==> src/rtl/audio_pwm_out_if.sv <==
// Sample stream between the sound generator and the PWM output stage.
// The source drives s_data/s_valid; the sink answers with s_ready.
interface audio_pwm_out_if #(
  parameter int SAMPLE_W = 8
);
  logic [SAMPLE_W-1:0] s_data;
  logic                s_valid;
  logic                s_ready;

  modport master (output s_data, output s_valid, input s_ready);
  modport slave  (input s_data, input s_valid, output s_ready);
endinterface

==> src/rtl/audio_pwm_out.sv <==
// PCM-to-PWM audio output: sample FIFO, one sample per 2^SAMPLE_W-clock frame, amp enable.
// Define AUDIO_SOFT_RAMP_EN to add the pop-suppressing duty ramp to/from midscale.
module audio_pwm_out #(
  parameter int SAMPLE_W   = 8,
  parameter int FIFO_DEPTH = 4
) (
  input  logic                        clk,
  input  logic                        reset,
  input  logic                        enable,
  audio_pwm_out_if.slave              s,
  output logic                        pwm_out,
  output logic                        aud_sd,
  output logic                        underrun,
  output logic [$clog2(FIFO_DEPTH):0] fifo_level
);

  localparam int PTR_W = $clog2(FIFO_DEPTH);
  localparam int LVL_W = PTR_W + 1;
  localparam logic [SAMPLE_W-1:0] MID_DUTY = {1'b1, {(SAMPLE_W-1){1'b0}}};

  typedef enum logic [1:0] {IDLE, RAMP_UP, RUN, RAMP_DOWN} state_t;

  state_t              state;
  logic [SAMPLE_W-1:0] cnt;
  logic [SAMPLE_W-1:0] duty;
  logic [SAMPLE_W-1:0] mem [FIFO_DEPTH];
  logic [PTR_W-1:0]    wr_ptr;
  logic [PTR_W-1:0]    rd_ptr;

  logic fb;
  logic fifo_empty;
  logic push;
  logic pop;
  logic flush;

  assign fb         = &cnt;
  assign fifo_empty = (fifo_level == '0);

  // s_ready comes from registered state and level only, so a push can never land on a full FIFO.
  assign s.s_ready = ((state == RAMP_UP) || (state == RUN)) && (fifo_level < LVL_W'(FIFO_DEPTH));
  assign push      = s.s_valid && s.s_ready;
  assign pop       = fb && (state == RUN) && enable && !fifo_empty;
  assign flush     = fb && (state == RUN) && !enable;

  // NOTE: every clocked block uses non-blocking assignments so all registers see pre-edge values.
  always_ff @(posedge clk or posedge reset) begin
    if (reset) begin
      cnt <= '0;
    end else begin
      cnt <= cnt + 1'b1;
    end
  end

  // Registered compare: output in the cycle after cnt == k is (k < duty).
  always_ff @(posedge clk or posedge reset) begin
    if (reset) begin
      pwm_out <= 1'b0;
    end else begin
      pwm_out <= (cnt < duty);
    end
  end

  // NOTE: the sample storage has no reset; only pointers and level are reset, which makes it empty.
  always_ff @(posedge clk) begin
    if (push) begin
      mem[wr_ptr] <= s.s_data;
    end
  end

  always_ff @(posedge clk or posedge reset) begin
    if (reset) begin
      wr_ptr     <= '0;
      rd_ptr     <= '0;
      fifo_level <= '0;
    end else if (flush) begin
      wr_ptr     <= '0;
      rd_ptr     <= '0;
      fifo_level <= '0;
    end else begin
      if (push) wr_ptr <= wr_ptr + 1'b1;
      if (pop)  rd_ptr <= rd_ptr + 1'b1;
      case ({push, pop})
        2'b10:   fifo_level <= fifo_level + 1'b1;
        2'b01:   fifo_level <= fifo_level - 1'b1;
        default: fifo_level <= fifo_level;
      endcase
    end
  end

  // Control FSM: every decision is taken at the frame boundary, so duty only changes between frames.
  always_ff @(posedge clk or posedge reset) begin
    if (reset) begin
      state    <= IDLE;
      duty     <= '0;
      aud_sd   <= 1'b0;
      underrun <= 1'b0;
    end else begin
      underrun <= 1'b0;
      if (fb) begin
        case (state)
          IDLE: begin
            if (enable) begin
              aud_sd <= 1'b1;
`ifdef AUDIO_SOFT_RAMP_EN
              state  <= RAMP_UP;
`else
              state  <= RUN;
              duty   <= MID_DUTY;
`endif
            end
          end
`ifdef AUDIO_SOFT_RAMP_EN
          RAMP_UP: begin
            if (!enable) begin
              state <= RAMP_DOWN;
            end else if (duty < MID_DUTY) begin
              duty <= duty + 1'b1;
              if (duty == MID_DUTY - 1'b1) state <= RUN;
            end else begin
              // Re-entered above midscale after a loud sample: hand straight over to RUN.
              state <= RUN;
            end
          end
          RAMP_DOWN: begin
            if (enable) begin
              state <= RAMP_UP;
            end else if (duty == '0) begin
              state  <= IDLE;
              aud_sd <= 1'b0;
            end else begin
              duty <= duty - 1'b1;
            end
          end
`endif
          RUN: begin
            if (!enable) begin
`ifdef AUDIO_SOFT_RAMP_EN
              state  <= RAMP_DOWN;
`else
              state  <= IDLE;
              duty   <= '0;
              aud_sd <= 1'b0;
`endif
            end else if (!fifo_empty) begin
              duty <= mem[rd_ptr];
            end else begin
              underrun <= 1'b1;
            end
          end
          default: begin
            state  <= IDLE;
            duty   <= '0;
            aud_sd <= 1'b0;
          end
        endcase
      end
    end
  end

endmodule

==> src/flat_wrapper.sv <==
// flat-port wrapper written by rule: the top's interface ports become plain ports
module audio_pwm_out_flat 
#(
  parameter int SAMPLE_W   = 8,
  parameter int FIFO_DEPTH = 4
)
  (clk, reset, enable, pwm_out, aud_sd, underrun, fifo_level, s_s_data, s_s_valid, s_s_ready);
  audio_pwm_out_if #(.SAMPLE_W(SAMPLE_W)) s_i ();
  input  logic clk;
  input  logic reset;
  input  logic enable;
  output logic pwm_out;
  output logic aud_sd;
  output logic underrun;
  output logic [$clog2(FIFO_DEPTH):0] fifo_level;
  input wire logic [$bits(s_i.s_data)-1:0] s_s_data;
  input wire logic [$bits(s_i.s_valid)-1:0] s_s_valid;
  output wire logic [$bits(s_i.s_ready)-1:0] s_s_ready;
  assign s_i.s_data = s_s_data;
  assign s_i.s_valid = s_s_valid;
  assign s_s_ready = s_i.s_ready;
  audio_pwm_out #(.SAMPLE_W(SAMPLE_W), .FIFO_DEPTH(FIFO_DEPTH)) u_core (.clk(clk), .reset(reset), .enable(enable), .s(s_i), .pwm_out(pwm_out), .aud_sd(aud_sd), .underrun(underrun), .fifo_level(fifo_level));
endmodule
==> config.mk <==
export PLATFORM = asap7
export DESIGN_NAME = audio_pwm_out_flat
export DESIGN_NICKNAME = d
export VERILOG_FILES = /design/src/rtl/audio_pwm_out_if.sv /design/src/rtl/audio_pwm_out.sv /design/src/flat_wrapper.sv
export SDC_FILE = /design/constraint.sdc
export NUM_CORES = 1
export LEC_CHECK = 0
export ABC_AREA = 1
export BUFFER_PORTS_ARGS = -buffer_cell BUFx2_ASAP7_75t_R
export CORE_ASPECT_RATIO = 2
export CORE_UTILIZATION = 35
export CORNER = TC
export CTS_CLUSTER_DIAMETER = 50
export CTS_CLUSTER_SIZE = 24
export DETAILED_ROUTE_END_ITERATION = 8
export MAX_ROUTING_LAYER = M5
export PLACE_DENSITY_LB_ADDON = 0.15
export SETUP_SLACK_MARGIN = 40.0
export SLEW_MARGIN = 10
export SYNTH_ARGS = -nofsm -noshare
export SYNTH_HDL_FRONTEND = slang
export SYNTH_SLANG_ARGS = --single-unit
==> constraint.sdc <==
# times in ps, capacitances in fF
create_clock -name clk -period 310 [get_ports clk]
set_clock_uncertainty 5 [all_clocks]
set_input_delay 0 -clock clk [delete_from_list [all_inputs] [get_ports clk]]
set_output_delay 0 -clock clk [all_outputs]
set_load 5 [all_outputs]
== Word level (Yosys, flattened, before mapping) ==
Memories as Yosys holds them, arrays and structs flattened.
Cells that the tools add are included.

* Register bits: 28
* Bits in writable memories: 32
* Output and inout port bits: 7
* Logic and storage cells: 63
* Memories: 1

* Add/sub/neg operators: 5
* Magnitude comparators: 2
* Eq/ne operators: 7
* Mux-type cells: 22
* Reductions and logical operators: 17

{| class="wikitable"
|+ Memories
! memory !! depth !! bits a word !! read ports !! clocked after memory_dff !! wr ports !! RTL line !! source
|-
| u_core.mem || 4 || 8 || 1 || 0 || 1 || audio_pwm_out.sv:26 || <nowiki>logic [SAMPLE_W-1:0] mem [FIFO_DEPTH];</nowiki>
|}

{| class="wikitable"
|+ Operators with widths
! kind !! number
|-
| $mux 8 || 3
|-
| $reduce_and 10->1 || 2
|-
| $pmux 8 s2 || 1
|-
| $mux 2 || 6
|-
| $add 8x1->8 const B || 1
|-
| $lt 8x8->1 || 1
|-
| $mux 1 || 8
|-
| $reduce_and 8->1 || 1
|-
| $logic_and 1x1->1 || 6
|-
| $pmux 3 s2 || 1
|-
| $add 2x1->2 const B || 2
|-
| $eq 2x1->1 const B || 2
|-
| $eq 2x2->1 const B || 2
|-
| $ne 2x2->1 const B || 2
|-
| $pmux 2 s2 || 1
|-
| $reduce_bool 2->1 || 2
|-
| $add 3x1->3 const B || 1
|-
| $logic_not 3->1 || 1
|-
| $lt 3x3->1 const B || 1
|-
| $mux 3 || 1
|-
| $ne 3x3->1 const B || 1
|-
| $reduce_bool 3->1 || 1
|-
| $sub 3x1->3 const B || 1
|-
| $logic_not 1->1 || 2
|-
| 3 further kinds || 3
|}

== Longest topological paths before layout ==
Gate-level depths: netlist of run 1.

* Depth in word-level cells: 7
* Mapped depth: 10

== Worst setup path after synthesis of run 1 ==
No wires, ideal clock.

* Path type: register to register
* Start: reg u_core.state[1]
* End: reg u_core.fifo_level[2]
* Arrival: 319.9 ps
* Required time: 281.1 ps
* Slack: -38.7 ps
* Stages on the path, launching flop included: 11
* Cells stage by stage: DFFASRHQNx1 -> INVx6 -> NAND2x1 -> AOI21x1 -> INVx1 -> OR3x1 -> FAx1 -> XOR2x2 -> AND4x1 -> NOR2x1 -> AOI21x1

* Cells in the longest elaborated chain, start to end: 7
* Elaborated cells between the ends (all ways): 14
* Those cells by class: 4 x eq/ne; 2 x mux; 8 x reduce/logical

{| class="wikitable"
|+ RTL lines
! element !! RTL line !! source
|-
| start: declaration || audio_pwm_out.sv:23 || <nowiki>state_t state;</nowiki>
|-
| start signal: assignment || audio_pwm_out.sv:93 || <nowiki>state <= IDLE;</nowiki>
|-
| start signal: assignment || audio_pwm_out.sv:107 || <nowiki>state <= RUN;</nowiki>
|-
| start signal: assignment || audio_pwm_out.sv:140 || <nowiki>state <= IDLE;</nowiki>
|-
| $eq 2x2->1 or $eq 2x1->1 (tied branches) || audio_pwm_out.sv:40, audio_pwm_out.sv:42, audio_pwm_out.sv:43 ||
|-
| $logic_and 1x1->1 or $logic_or 1x1->1 (tied branches) || audio_pwm_out.sv:42, audio_pwm_out.sv:43, audio_pwm_out.sv:40 ||
|-
| $logic_and 1x1->1 (on tied branches) || audio_pwm_out.sv:42, audio_pwm_out.sv:40 ||
|-
| $logic_and 1x1->1 (on tied branches) || audio_pwm_out.sv:42, audio_pwm_out.sv:41 ||
|-
| $eq 2x1->1 or $eq 2x2->1 (tied branches) || audio_pwm_out.sv:82 || <nowiki>case ({push, pop})</nowiki>
|-
| $pmux 3 s2 || audio_pwm_out.sv:82 ||
|-
| $mux 3 || audio_pwm_out.sv:75 || <nowiki>end else if (flush) begin</nowiki>
|-
| end signal: assignment || audio_pwm_out.sv:83 || <nowiki>2'b10: fifo_level <= fifo_level + 1'b1;</nowiki>
|-
| end signal: assignment || audio_pwm_out.sv:84 || <nowiki>2'b01: fifo_level <= fifo_level - 1'b1;</nowiki>
|-
| end signal: assignment || audio_pwm_out.sv:85 || <nowiki>default: fifo_level <= fifo_level;</nowiki>
|-
| end: declaration || audio_pwm_out.sv:14 || <nowiki>output logic [$clog2(FIFO_DEPTH):0] fifo_level</nowiki>
|}

Several ways; a longest one is shown, not always the timed one.
A chain may end at the register's enable or synchronous reset.

== Worst setup path in the final report of run 1 ==
Same ends and word-level chain as after synthesis.

==> metrics.txt, run 1 <==
layout cell share with drive strength beyond 1 between 30 and 40%; number of instances in the synthesized netlist about 300; maximum number of pins on one net before global-route repair 27; TritonCTS clock tree built; Final Net Count 416; Max IR drop VDD about 3.5 mV; final hold violations 0; wire per inst about 1.5 um; MaxCap Viol Count 0; kind of capture point of the worst setup path register; Mapped Area about 43 um^2; final routed wirelength across all metal layers between 700 and 800 um; upper clock frequency limit approximately 3300 MHz; vias in the first global route between 2,000 and 3,000; fraction of power spent switching nets 31.5%; standard cell core area ~120 um^2; sink count of the clock tree 58; warning count from the yosys run 1; clock group share of total power a little over a fifth; maximum buffer depth of the clock tree 2; Inserted Clock Buffers 9; level count of the clock H-tree 3; Antenna Diode Count 0; combinational share of power between 30% and 40%; Routed M3 length ~450 um; clock-pin slew on the worst setup and hold paths about 20 ps; starting utilization of the core area a little over a third; grt ovf 0; Setup WS post-layout roughly 2.6 ps; number of synthesized register bits just under 60; cell internal power dissipation between 500 and 600 uW; share of the yosys chip area belonging to registers between 40% and 50%; FILL cells roughly 640; arrival time reported for the critical path endpoint 345 ps; Setup-failing EPs final 0; die area 172 um^2; min-delay worst type primary input to asynchronous set/reset pin; number of max-slew violations in the final report 0; vias post-DR about 2,800; Setup CP Type register to register; number of standard-cell rows in the floorplan 57; synth unique cells 32; root buf cell BUFx4; Area Growth Syn to Fin 27.0%; unrepaired setup endpoints after global routing yes; worst slew margin relative to its limit around 28%; P_leak between 40 and 50 nW; portion of the clock cycle consumed by the worst path in the final layout 99.2%; net switching power figure 261 uW; mean cell area of the mapped netlist roughly 0.14 um^2; critical path data required time around 350 ps; run status finished, final reports clean; power density normalized to cell area 15,300 nW/um^2; Layout Utilization 45.5%; I/O pins 19; # port buffers 18; later-pin clock latency in the skew report 61 ps; placement-stage worst setup slack -0.964 ps; Total Routing Usage GR 7.49%; number of violations reported at the end of detailed-routing iteration 0 42; final routed DRC violation total 0; largest fanout on the critical path 3; Reg power frac 45.9%; floorplan die width between 9 and 10 um; M2 Wirelength 256 um; average via count per standard cell between 5 and 6; count of nets left with antenna violations after detail routing 0; HPWL after detailed placement around 540 um; uppermost layer routed M5; minimum period implied by the final worst setup slack between 300 and 400 ps; Least-Margin Pin Slew between 200 and 250 ps; global-route wire length before repair ~1200 um; router iterations before antenna repair 4; Die Ht 17.6 um; M4 wirelength from detailed routing about 25 um; gpl congestion 0.616; crit start category register
==> through the flow <==
step | instance area, um^2 | power [mW] | TNS [ps] | hold slack, ps | cells
floorplan | 44.2 | 0.619 | -48.3 | 3.20 | 324
global placement | 48.8 | 0.646 | 0 | 25.2 | 467
detailed placement | 48.8 | 0.646 | -0.964 | 25.1 | 467
CTS | 53.3 | 0.829 | 0 | 2.63 | 517
global route | 54.0 | 0.858 | -4.42 | 1.34 | 522
finish | 54.0 | 0.829 | 0 | 1.75 | 522
==> area by class of cell <==
cell class,instances,area [um^2],area share [%]
Clock buffer,13,1.56,2.89
Clock inverter,3,0.248,0.459
Inverter,27,1.27,2.35
Multi-Input combinational cell,199,20.5,37.9
Sequential cell,58,19.2,35.5
Tap cell,114,3.32,6.15
Tie cell,26,1.14,2.10
Timing Repair Buffer,82,6.81,12.6
==> cells in the final DEF, fill, tap and decap left out, types with 2 or more instances in the layout <==
cell type,instances
AND2x2,4
AND3x1,5
AND3x2,2
AO21x1,64
AO21x2,8
AO22x1,2
AOI21x1,8
AOI22x1,2
BUFx2,47
BUFx3,29
BUFx4,9
BUFx4f,2
BUFx6f,5
BUFx8,3
DFFASRHQNx1,26
DFFHQNx1,32
INVx1,25
INVx3,2
NAND2x1,16
NAND2x2,4
NAND3x1,2
NOR2x1,39
NOR2x2,10
OA21x2,2
OA22x2,2
OAI21x1,13
OR3x1,2
TIEHIx1,26
XOR2x2,9
==> cells in the mapped netlist, drive strengths merged <==
master | n | share of area, %
OAI22 | 1 | 0.34
AND2 | 4 | 0.82
AOI211 | 1 | 0.41
BUF | 14 | 5.1
OAI21 | 13 | 3.6
NAND2 | 20 | 4.4
AND4 | 1 | 0.24
AOI22 | 2 | 0.69
AO22 | 2 | 0.62
AND3 | 7 | 1.4
OA21 | 2 | 0.48
NAND3 | 2 | 0.75
AO21 | 72 | 15
XOR2 | 10 | 3.8
INV | 27 | 3.0
NOR2 | 49 | 10
DFFASRHQN | 26 | 23
AOI21 | 8 | 2.2
TIEHI | 1 | 0.10
FA | 1 | 0.48
OR3 | 2 | 0.41
DFFHQN | 32 | 22
OA22 | 2 | 0.69
==> critical path, stage by stage (launching register included) <==
cell,delay [ps]
DFFASRHQNx1,79
INVx6,16
NAND2x2,10
AOI21x1,15
INVx1,14
OR3x1,35
FAx1,25
XOR2x2,30
AND4x1,34
NOR2x1,13
AOI21x1,13
==> flip-flops by register name, summed over array words and instances (netlist names) <==
signal and cells:
u_core.fifo_level 3, u_core.state 1, u_core.mem 32, u_core.wr_ptr 2, u_core.cnt 8, u_core.underrun 1, u_core.rd_ptr 2, u_core.pwm_out 1
u_core.duty 8
==> kinds of logic after synthesis <==
logic type | count (synthesis) | synth area share, %
flip-flops | 58 | 45.1
XOR/XNOR | 10 | 3.80
AO/OA/AOI/OAI | 103 | 24.0
other | 1 | 0.103
buffers and inverters | 41 | 8.08
AND/OR/NAND/NOR | 85 | 18.4
adder cells (fa/ha/maj) | 1 | 0.480
==> power groups by stage <==
| stage | combinational [mW] | clock, mW | sequential [mW] |
|---|---|---|---|
| after floorplan | 0.231 | 0 | 0.388 |
| after global placement | 0.257 | 0 | 0.389 |
| after detailed placement | 0.257 | 0 | 0.389 |
| after CTS | 0.267 | 0.180 | 0.381 |
| after global routing | 0.285 | 0.188 | 0.385 |
| final | 0.271 | 0.177 | 0.380 |
==> final timing paths <==
| check | endpoint | slack [ps] | cells past startpoint | from |
|---|---|---|---|---|
| hold reg to reg | u_core.duty[0] | 59 | 3 | u_core.duty[0] |
| max in group asynchronous | u_core.duty[1] | 253 | 3 | reset |
| setup / recovery | u_core.fifo_level[2] | 3 | 10 | u_core.state[1] |
| min in group clk | u_core.duty[0] | 3 | 4 | enable |
| hold / removal | u_core.wr_ptr[1] | 2 | 3 | reset |
| setup reg to reg | u_core.fifo_level[2] | 3 | 10 | u_core.state[1] |
==> layer usage <==
metal	track usage [%]	vias to the layer above
M7	-	-
M2	9.79	1517
M6	-	0
M5	2.44	0
M3	13.7	64
M1	-	1160
M4	1.72	23
==> timing repair <==
| item | 4_1_cts | 5_1_grt |
|---|---|---|
| setup buffers | 5 | 4 |
| resized for setup | 6 | 12 |
| setup endpoints to repair | 45 | 43 |
| hold buffers | 29 | 0 |
| gates cloned | 0 | 1 |
| pin swaps | 3 | 2 |
| hold endpoints to repair | 62 | 0 |
No activity file was read; power rests on OpenSTA's default activity.
==> run 2: changes to the inputs <==
==> constraint.sdc (replaced) <==
# times in ps, capacitances in fF
create_clock -name clk -period 310 [get_ports clk]
set_clock_uncertainty 5 [all_clocks]
set_input_delay 15.5 -clock clk [delete_from_list [all_inputs] [get_ports clk]]
set_output_delay 15.5 -clock clk [all_outputs]
set_load 5 [all_outputs]
==> run 2 against run 1 <==
Clock-buffer cell count stayed put. Sequential power hardly changed. First-iteration DRC count is 17% higher. Worst hold slack worse by 0.29 ps. Final area is 1.5% lower. Global-route usage hardly changed. Die area stayed put. Flip-flop and latch count stayed put. Via count is 1.9% lower. Clock power hardly changed. Critical path type unchanged. Largest cell class unchanged.
==> metrics.txt, run 2 (synthesized netlist as in run 1, its figures left out) <==
upper clock frequency limit 3260 MHz (+0.29%); final hold violations 0 (unchanged); crit start category register; combinational share of power 32.5% (-0.2 points); slowest stage cell on the critical path DFFASRHQNx1; Layout Utilization 44.8% (-0.67 points); vias post-DR 2,711 (-1.9%); Total Routing Usage GR 7.45% (-0.043 points); Final Net Count 405 (-2.6%); I/O pins 19 (unchanged); sink count of the clock tree 58 (unchanged); unrepaired setup endpoints after global routing yes; number of violations reported at the end of detailed-routing iteration 0 49 (+17%); count of nets left with antenna violations after detail routing 0 (unchanged); instance area at placement 48.8 um^2 (unchanged); number of max-slew violations in the final report 0 (unchanged); critical path data required time 348 ps (about the same); power density normalized to cell area 15,500 nW/um^2 (+1.2%); P_leak 43.6 nW (-1.7%); max incr delay on CP 79 ps (about the same); arrival time reported for the critical path endpoint 344 ps (about the same); FILL cells 634 (-0.16%); fraction of power spent switching nets 31.5% (about the same); top library cells by usage in the layout, fill and taps aside 64 x AO21x1, 39 x NOR2x1, 36 x BUFx2, 32 x DFFHQNx1, 29 x BUFx3; wire per inst 1.47 um (+0.55%); reg2reg path depth 10 (unchanged); gpl congestion 0.616 (unchanged); clock-pin slew on the worst setup and hold paths 20 ps (about the same); grt ovf 0 (unchanged); accumulated negative setup slack 0 ps (unchanged); TritonCTS clock tree built; starting utilization of the core area 35.8% (unchanged); min-delay worst type primary input to asynchronous set/reset pin; WP buf/inv 2 (unchanged); Total Power Consumption 826 uW (-0.28%); run status finished, final reports clean; average via count per standard cell 5.31 (+0.19%); net switching power figure 260 uW (-0.23%); layout cell share with drive strength beyond 1 32.7% (-1.8 points); minimum period implied by the final worst setup slack 307 ps (-0.897 ps); cell internal power dissipation 566 uW (-0.31%); standard cell core area 119 um^2 (unchanged); root buf cell BUFx4; HPWL after detailed placement 544 um (unchanged); placed cell count 467 (unchanged); # port buffers 18 (unchanged); count of non-filler cells in the finished layout 511 (-2.1%); instance count on the critical path 10 (unchanged); Die Ht 17.6 um (unchanged); worst slew margin relative to its limit 28.2% (+0.63 points); Storage cell area 19.2 um^2 (unchanged); most common cell type on the critical path AOI21x1; Critical R2R Capture u_core.fifo_level[2]; Area Growth Syn to Fin 25.1%; Inserted Clock Buffers 9 (unchanged); kind of capture point of the worst setup path register; later-pin clock latency in the skew report 61 ps (about the same); MaxCap Viol Count 0 (unchanged); Reg-to-Reg Start u_core.state[1]; number of standard-cell rows in the floorplan 57 (unchanged); Antenna Diode Count 0 (unchanged); Largest regs u_core.mem: 32 flops, u_core.cnt: 8 flops, u_core.duty: 8 flops; Least-Margin Pin Slew 230 ps (-2.03 ps); largest fanout on the critical path 3 (unchanged); number of flip-flops under the largest register name 32 (unchanged); level count of the clock H-tree 3 (unchanged); internal reg-to-reg setup slack 3 ps (about the same); global-route wire length before repair 1230 um (-0.48%); most frequent standard cell in the layout excluding fill and tap cells AO21x1; Reg with most FFs u_core.mem; Final Instance Area 53.2 um^2 (-1.5%); Setup-failing EPs final 0 (unchanged); floorplan die width 9.80 um (unchanged); maximum buffer depth of the clock tree 2 (unchanged); Critical path origin u_core.state[1]; Reg power frac 46.1% (+0.2 points); final routed DRC violation total 0 (unchanged); vias in the first global route 2,738 (-1.1%); area of the multi-input gates 20.5 um^2 (unchanged); endpoint of the worst setup timing path u_core.fifo_level[2]; critical path's top delay family simple AND/OR/NAND/NOR gates; maximum number of pins on one net before global-route repair 27 (unchanged); Max IR drop VDD 3.54 mV (about the same); die area 172 um^2 (unchanged); ordered list of cells on the worst path INVx6 > NAND2x2 > AOI21x1 > INVx1 > OR3x1 > FAx1 > XOR2x2 > AND4x1 > NOR2x1 > AOI21x1; final routed wirelength across all metal layers 753 um (-1.6%); clock group share of total power 21.4% (about the same); portion of the clock cycle consumed by the worst path in the final layout 98.9% (-0.29 points); router iterations before antenna repair 3 (-1); Setup CP Type register to register
==> run 2: final cells by class <==
class	instances	area share (%)
Clock buffer	13	2.93
Clock inverter	3	0.466
Inverter	27	2.38
Multi-Input combinational cell	199	38.5
Sequential cell	58	36.0
Tap cell	114	6.24
Tie cell	26	2.14
Timing Repair Buffer	71	11.3
==> run 2: metal layers <==
layer,vias to the layer above,wire [um],global-route usage (%),part of all wire (%)
M7,-,0,-,0
M4,21,24,1.70,3.2
M5,0,23,2.42,3.1
M2,1488,255,9.84,34
M3,64,449,13.6,60
M6,0,0,-,0
M1,1138,-,-,-
==> run 2: repair_timing <==
action                                  in CTS  in global routing
hold endpoints to repair                    36                  0
endpoints found under the setup margin      45                 43
pin swaps                                    3                  2
setup buffers                                5                  4
hold buffers                                18                  0
gates resized for setup                      6                 12
gates cloned                                 0                  1
==> run 2: worst min path at each step <==
stage                                 to   startpoint  slack, ps  cells past startpoint
floorplan               u_core.mem[0][0]  s_s_data[0]         19                      1
global placement        u_core.mem[2][3]  s_s_data[3]         41                      2
detailed placement      u_core.mem[0][3]  s_s_data[3]         41                      2
CTS                 u_core.fifo_level[1]        reset          3                      2
global route            u_core.mem[3][1]  s_s_data[1]          5                      4
finish                  u_core.wr_ptr[1]        reset          1                      2
==> run 2: power groups by stage <==
stage          Sequential (mW)  Combinational (mW)  Clock (mW)
6_report                 0.381               0.269       0.177
5_1_grt                  0.385               0.282       0.188
4_1_cts                  0.381               0.265       0.180
3_5_place_dp             0.389               0.257           0
3_3_place_gp             0.389               0.257           0
2_1_floorplan            0.388               0.231           0
==> run 2: through the flow <==
step,hold WS [ps],setup WS (ps)
after floorplan,18.7,-33.9
after global placement,40.7,1.86
after detailed placement,40.6,-0.964
after CTS,3.47,6.46
after global routing,5.18,-4.54
final,1.46,3.45
==> run 3: changes to the inputs <==
--- a/config.mk
+++ b/config.mk
@@ -6,13 +6,13 @@
 export NUM_CORES = 1
 export LEC_CHECK = 0
 export ABC_AREA = 1
-export BUFFER_PORTS_ARGS = -buffer_cell BUFx2_ASAP7_75t_R
 export CORE_ASPECT_RATIO = 2
 export CORE_UTILIZATION = 35
 export CORNER = TC
 export CTS_CLUSTER_DIAMETER = 50
 export CTS_CLUSTER_SIZE = 24
 export DETAILED_ROUTE_END_ITERATION = 8
+export DONT_BUFFER_PORTS = 1
 export MAX_ROUTING_LAYER = M5
 export PLACE_DENSITY_LB_ADDON = 0.15
 export SETUP_SLACK_MARGIN = 40.0
==> run 3 against run 2 <==
Maximum frequency grew 2.1%. Highest routed layer unchanged. Clock-buffer cell count up 2. Global-route usage about the same. Register-to-register slack better by 6 ps. Combinational power fell by 3%. Flip-flop and latch count unchanged. Die area is the same. Largest cell class unchanged. Clock power rose by 3%. Critical endpoint unchanged. Final area is 0.60% lower.
==> metrics.txt, run 3 (synthesized netlist as in run 1, its figures left out) <==
slowest stage cell on the critical path DFFASRHQNx1; # port buffers 0 (-18); Final Instance Area 52.9 um^2 (-0.60%); FILL cells 642 (+1.3%); top library cells by usage in the layout, fill and taps aside 64 x AO21x1, 39 x NOR2x1, 33 x BUFx2, 32 x DFFHQNx1, 28 x BUFx3; global-route wire length before repair 1240 um (+0.16%); most frequent standard cell in the layout excluding fill and tap cells AO21x1; later-pin clock latency in the skew report 61 ps (about the same); ordered list of cells on the worst path INVx6 > NAND2x2 > AOI21x1 > INVx1 > OR3x1 > FAx1 > XOR2x2 > AND4x1 > NOR2x1 > AOI21x1; starting utilization of the core area 35.8% (unchanged); area of the multi-input gates 20.6 um^2 (+0.64%); Setup-failing EPs final 0 (unchanged); P_leak 43.5 nW (-0.31%); Reg with most FFs u_core.mem; upper clock frequency limit 3330 MHz (+2.1%); number of standard-cell rows in the floorplan 57 (unchanged); Critical R2R Capture u_core.fifo_level[2]; sink count of the clock tree 58 (unchanged); floorplan die width 9.80 um (unchanged); TritonCTS clock tree built; reg2reg path depth 10 (unchanged); root buf cell BUFx4; maximum number of pins on one net before global-route repair 27 (unchanged); Critical path origin u_core.state[1]; Die Ht 17.6 um (unchanged); I/O pins 19 (unchanged); clock-pin slew on the worst setup and hold paths 20 ps (about the same); power density normalized to cell area 15,600 nW/um^2 (+0.20%); number of violations reported at the end of detailed-routing iteration 0 25 (-49%); Antenna Diode Count 0 (unchanged); layout cell share with drive strength beyond 1 31.5% (-1.3 points); Final Net Count 399 (-1.5%); grt ovf 0 (unchanged); max incr delay on CP 78 ps (about the same); Storage cell area 19.2 um^2 (unchanged); HPWL after detailed placement 542 um (-0.37%); Max IR drop VDD 3.49 mV (-1.2%); Reg-to-Reg Start u_core.state[1]; number of flip-flops under the largest register name 32 (unchanged); Total Routing Usage GR 7.50% (+0.047 points); critical path data required time 347 ps (about the same); run status finished, final reports clean; final routed DRC violation total 0 (unchanged); count of nets left with antenna violations after detail routing 0 (unchanged); final routed wirelength across all metal layers 764 um (+1.5%); gpl congestion 0.598 (-2.9%); number of max-slew violations in the final report 0 (unchanged); die area 172 um^2 (unchanged); MaxCap Viol Count 0 (unchanged); Layout Utilization 44.5% (-0.27 points); vias post-DR 2,680 (-1.1%); router iterations before antenna repair 3 (unchanged); Inserted Clock Buffers 9 (unchanged); average via count per standard cell 5.31 (about the same); wire per inst 1.51 um (+2.7%); internal reg-to-reg setup slack 10 ps (+6 ps); portion of the clock cycle consumed by the worst path in the final layout 96.8% (-2.1 points); critical path's top delay family simple AND/OR/NAND/NOR gates; level count of the clock H-tree 3 (unchanged); standard cell core area 119 um^2 (unchanged); Total Power Consumption 823 uW (-0.41%); Least-Margin Pin Slew 229 ps (-0.156 ps); accumulated negative setup slack 0 ps (unchanged); crit start category register; final hold violations 0 (unchanged); WP buf/inv 2 (unchanged); unrepaired setup endpoints after global routing yes; Setup CP Type register to register; arrival time reported for the critical path endpoint 338 ps (-7 ps); Largest regs u_core.mem: 32 flops, u_core.cnt: 8 flops, u_core.duty: 8 flops; most common cell type on the critical path AOI21x1; Area Growth Syn to Fin 24.3%; worst hold margin 3.11 ps (+1.65 ps); vias in the first global route 2,698 (-1.5%); instance area at placement 47.6 um^2 (-2.5%); worst slew margin relative to its limit 28.3% (+0.049 points); kind of capture point of the worst setup path register; min-delay worst type primary input to asynchronous set/reset pin; maximum buffer depth of the clock tree 2 (unchanged); minimum period implied by the final worst setup slack 300 ps (-6.37 ps); largest fanout on the critical path 3 (unchanged)
run 3: cell types whose count changed in the layout (fill, tap and decap cells not counted), sizes merged:
cell / before / now
BUF: 84 / 79
INV: 30 / 28
NAND2: 20 / 21
run 3: area by class of cell:
cell class	count	area share, %
Timing Repair Buffer	64	10.4
Tap cell	114	6.28
Sequential cell	58	36.3
Clock inverter	1	0.138
Inverter	27	2.40
Multi-Input combinational cell	200	39.0
Clock buffer	15	3.33
Tie cell	26	2.15
run 3: report_power, final:
part           leakage (nW)  internal (mW)  switching (mW)
registers              11.5          0.323          0.0574
clock network          2.28          0.104          0.0788
logic                  29.7          0.141           0.119
run 3: how the worst max path moves through the flow:
stage	end	slack (ps)	cells past startpoint
finish	u_core.fifo_level[2]	10	10
global route	u_core.fifo_level[2]	-0.2	10
CTS	u_core.fifo_level[2]	9	10
detailed placement	u_core.fifo_level[2]	1	10
global placement	u_core.fifo_level[2]	5	10
floorplan	u_core.fifo_level[2]	-34	10
run 3: metrics by stage:
stage | instances | setup slack, ps
6_report | 505 | 9.82
5_1_grt | 505 | -0.178
4_1_cts | 498 | 9.08
3_5_place_dp | 450 | 1.37
3_3_place_gp | 450 | 4.59
2_1_floorplan | 324 | -33.9
run 3: worst register-to-register path: stages (launching register included):
cell and delay, ps:
DFFASRHQNx1 78, INVx6 16, NAND2x2 10, AOI21x1 14, INVx1 13, OR3x1 34, FAx1 24, XOR2x2 30
AND4x1 34, NOR2x1 13, AOI21x1 13
run 3: layer usage:
layer / GRT usage (%) / vias to the layer above / wire length [um]
M1: - / 1129 / -
M2: 9.71 / 1467 / 262
M5: 2.81 / 0 / 31
M4: 1.26 / 25 / 24
M7: - / - / 0
M3: 13.9 / 59 / 446
M6: - / 0 / 0
run 3: repair_timing:
action	4_1_cts	5_1_grt
hold buffers	29	0
gates resized for setup	6	10
gates cloned	0	1
setup endpoints to repair	38	44
setup buffers	3	6
endpoints found under the hold margin	71	0
pin swaps	2	4
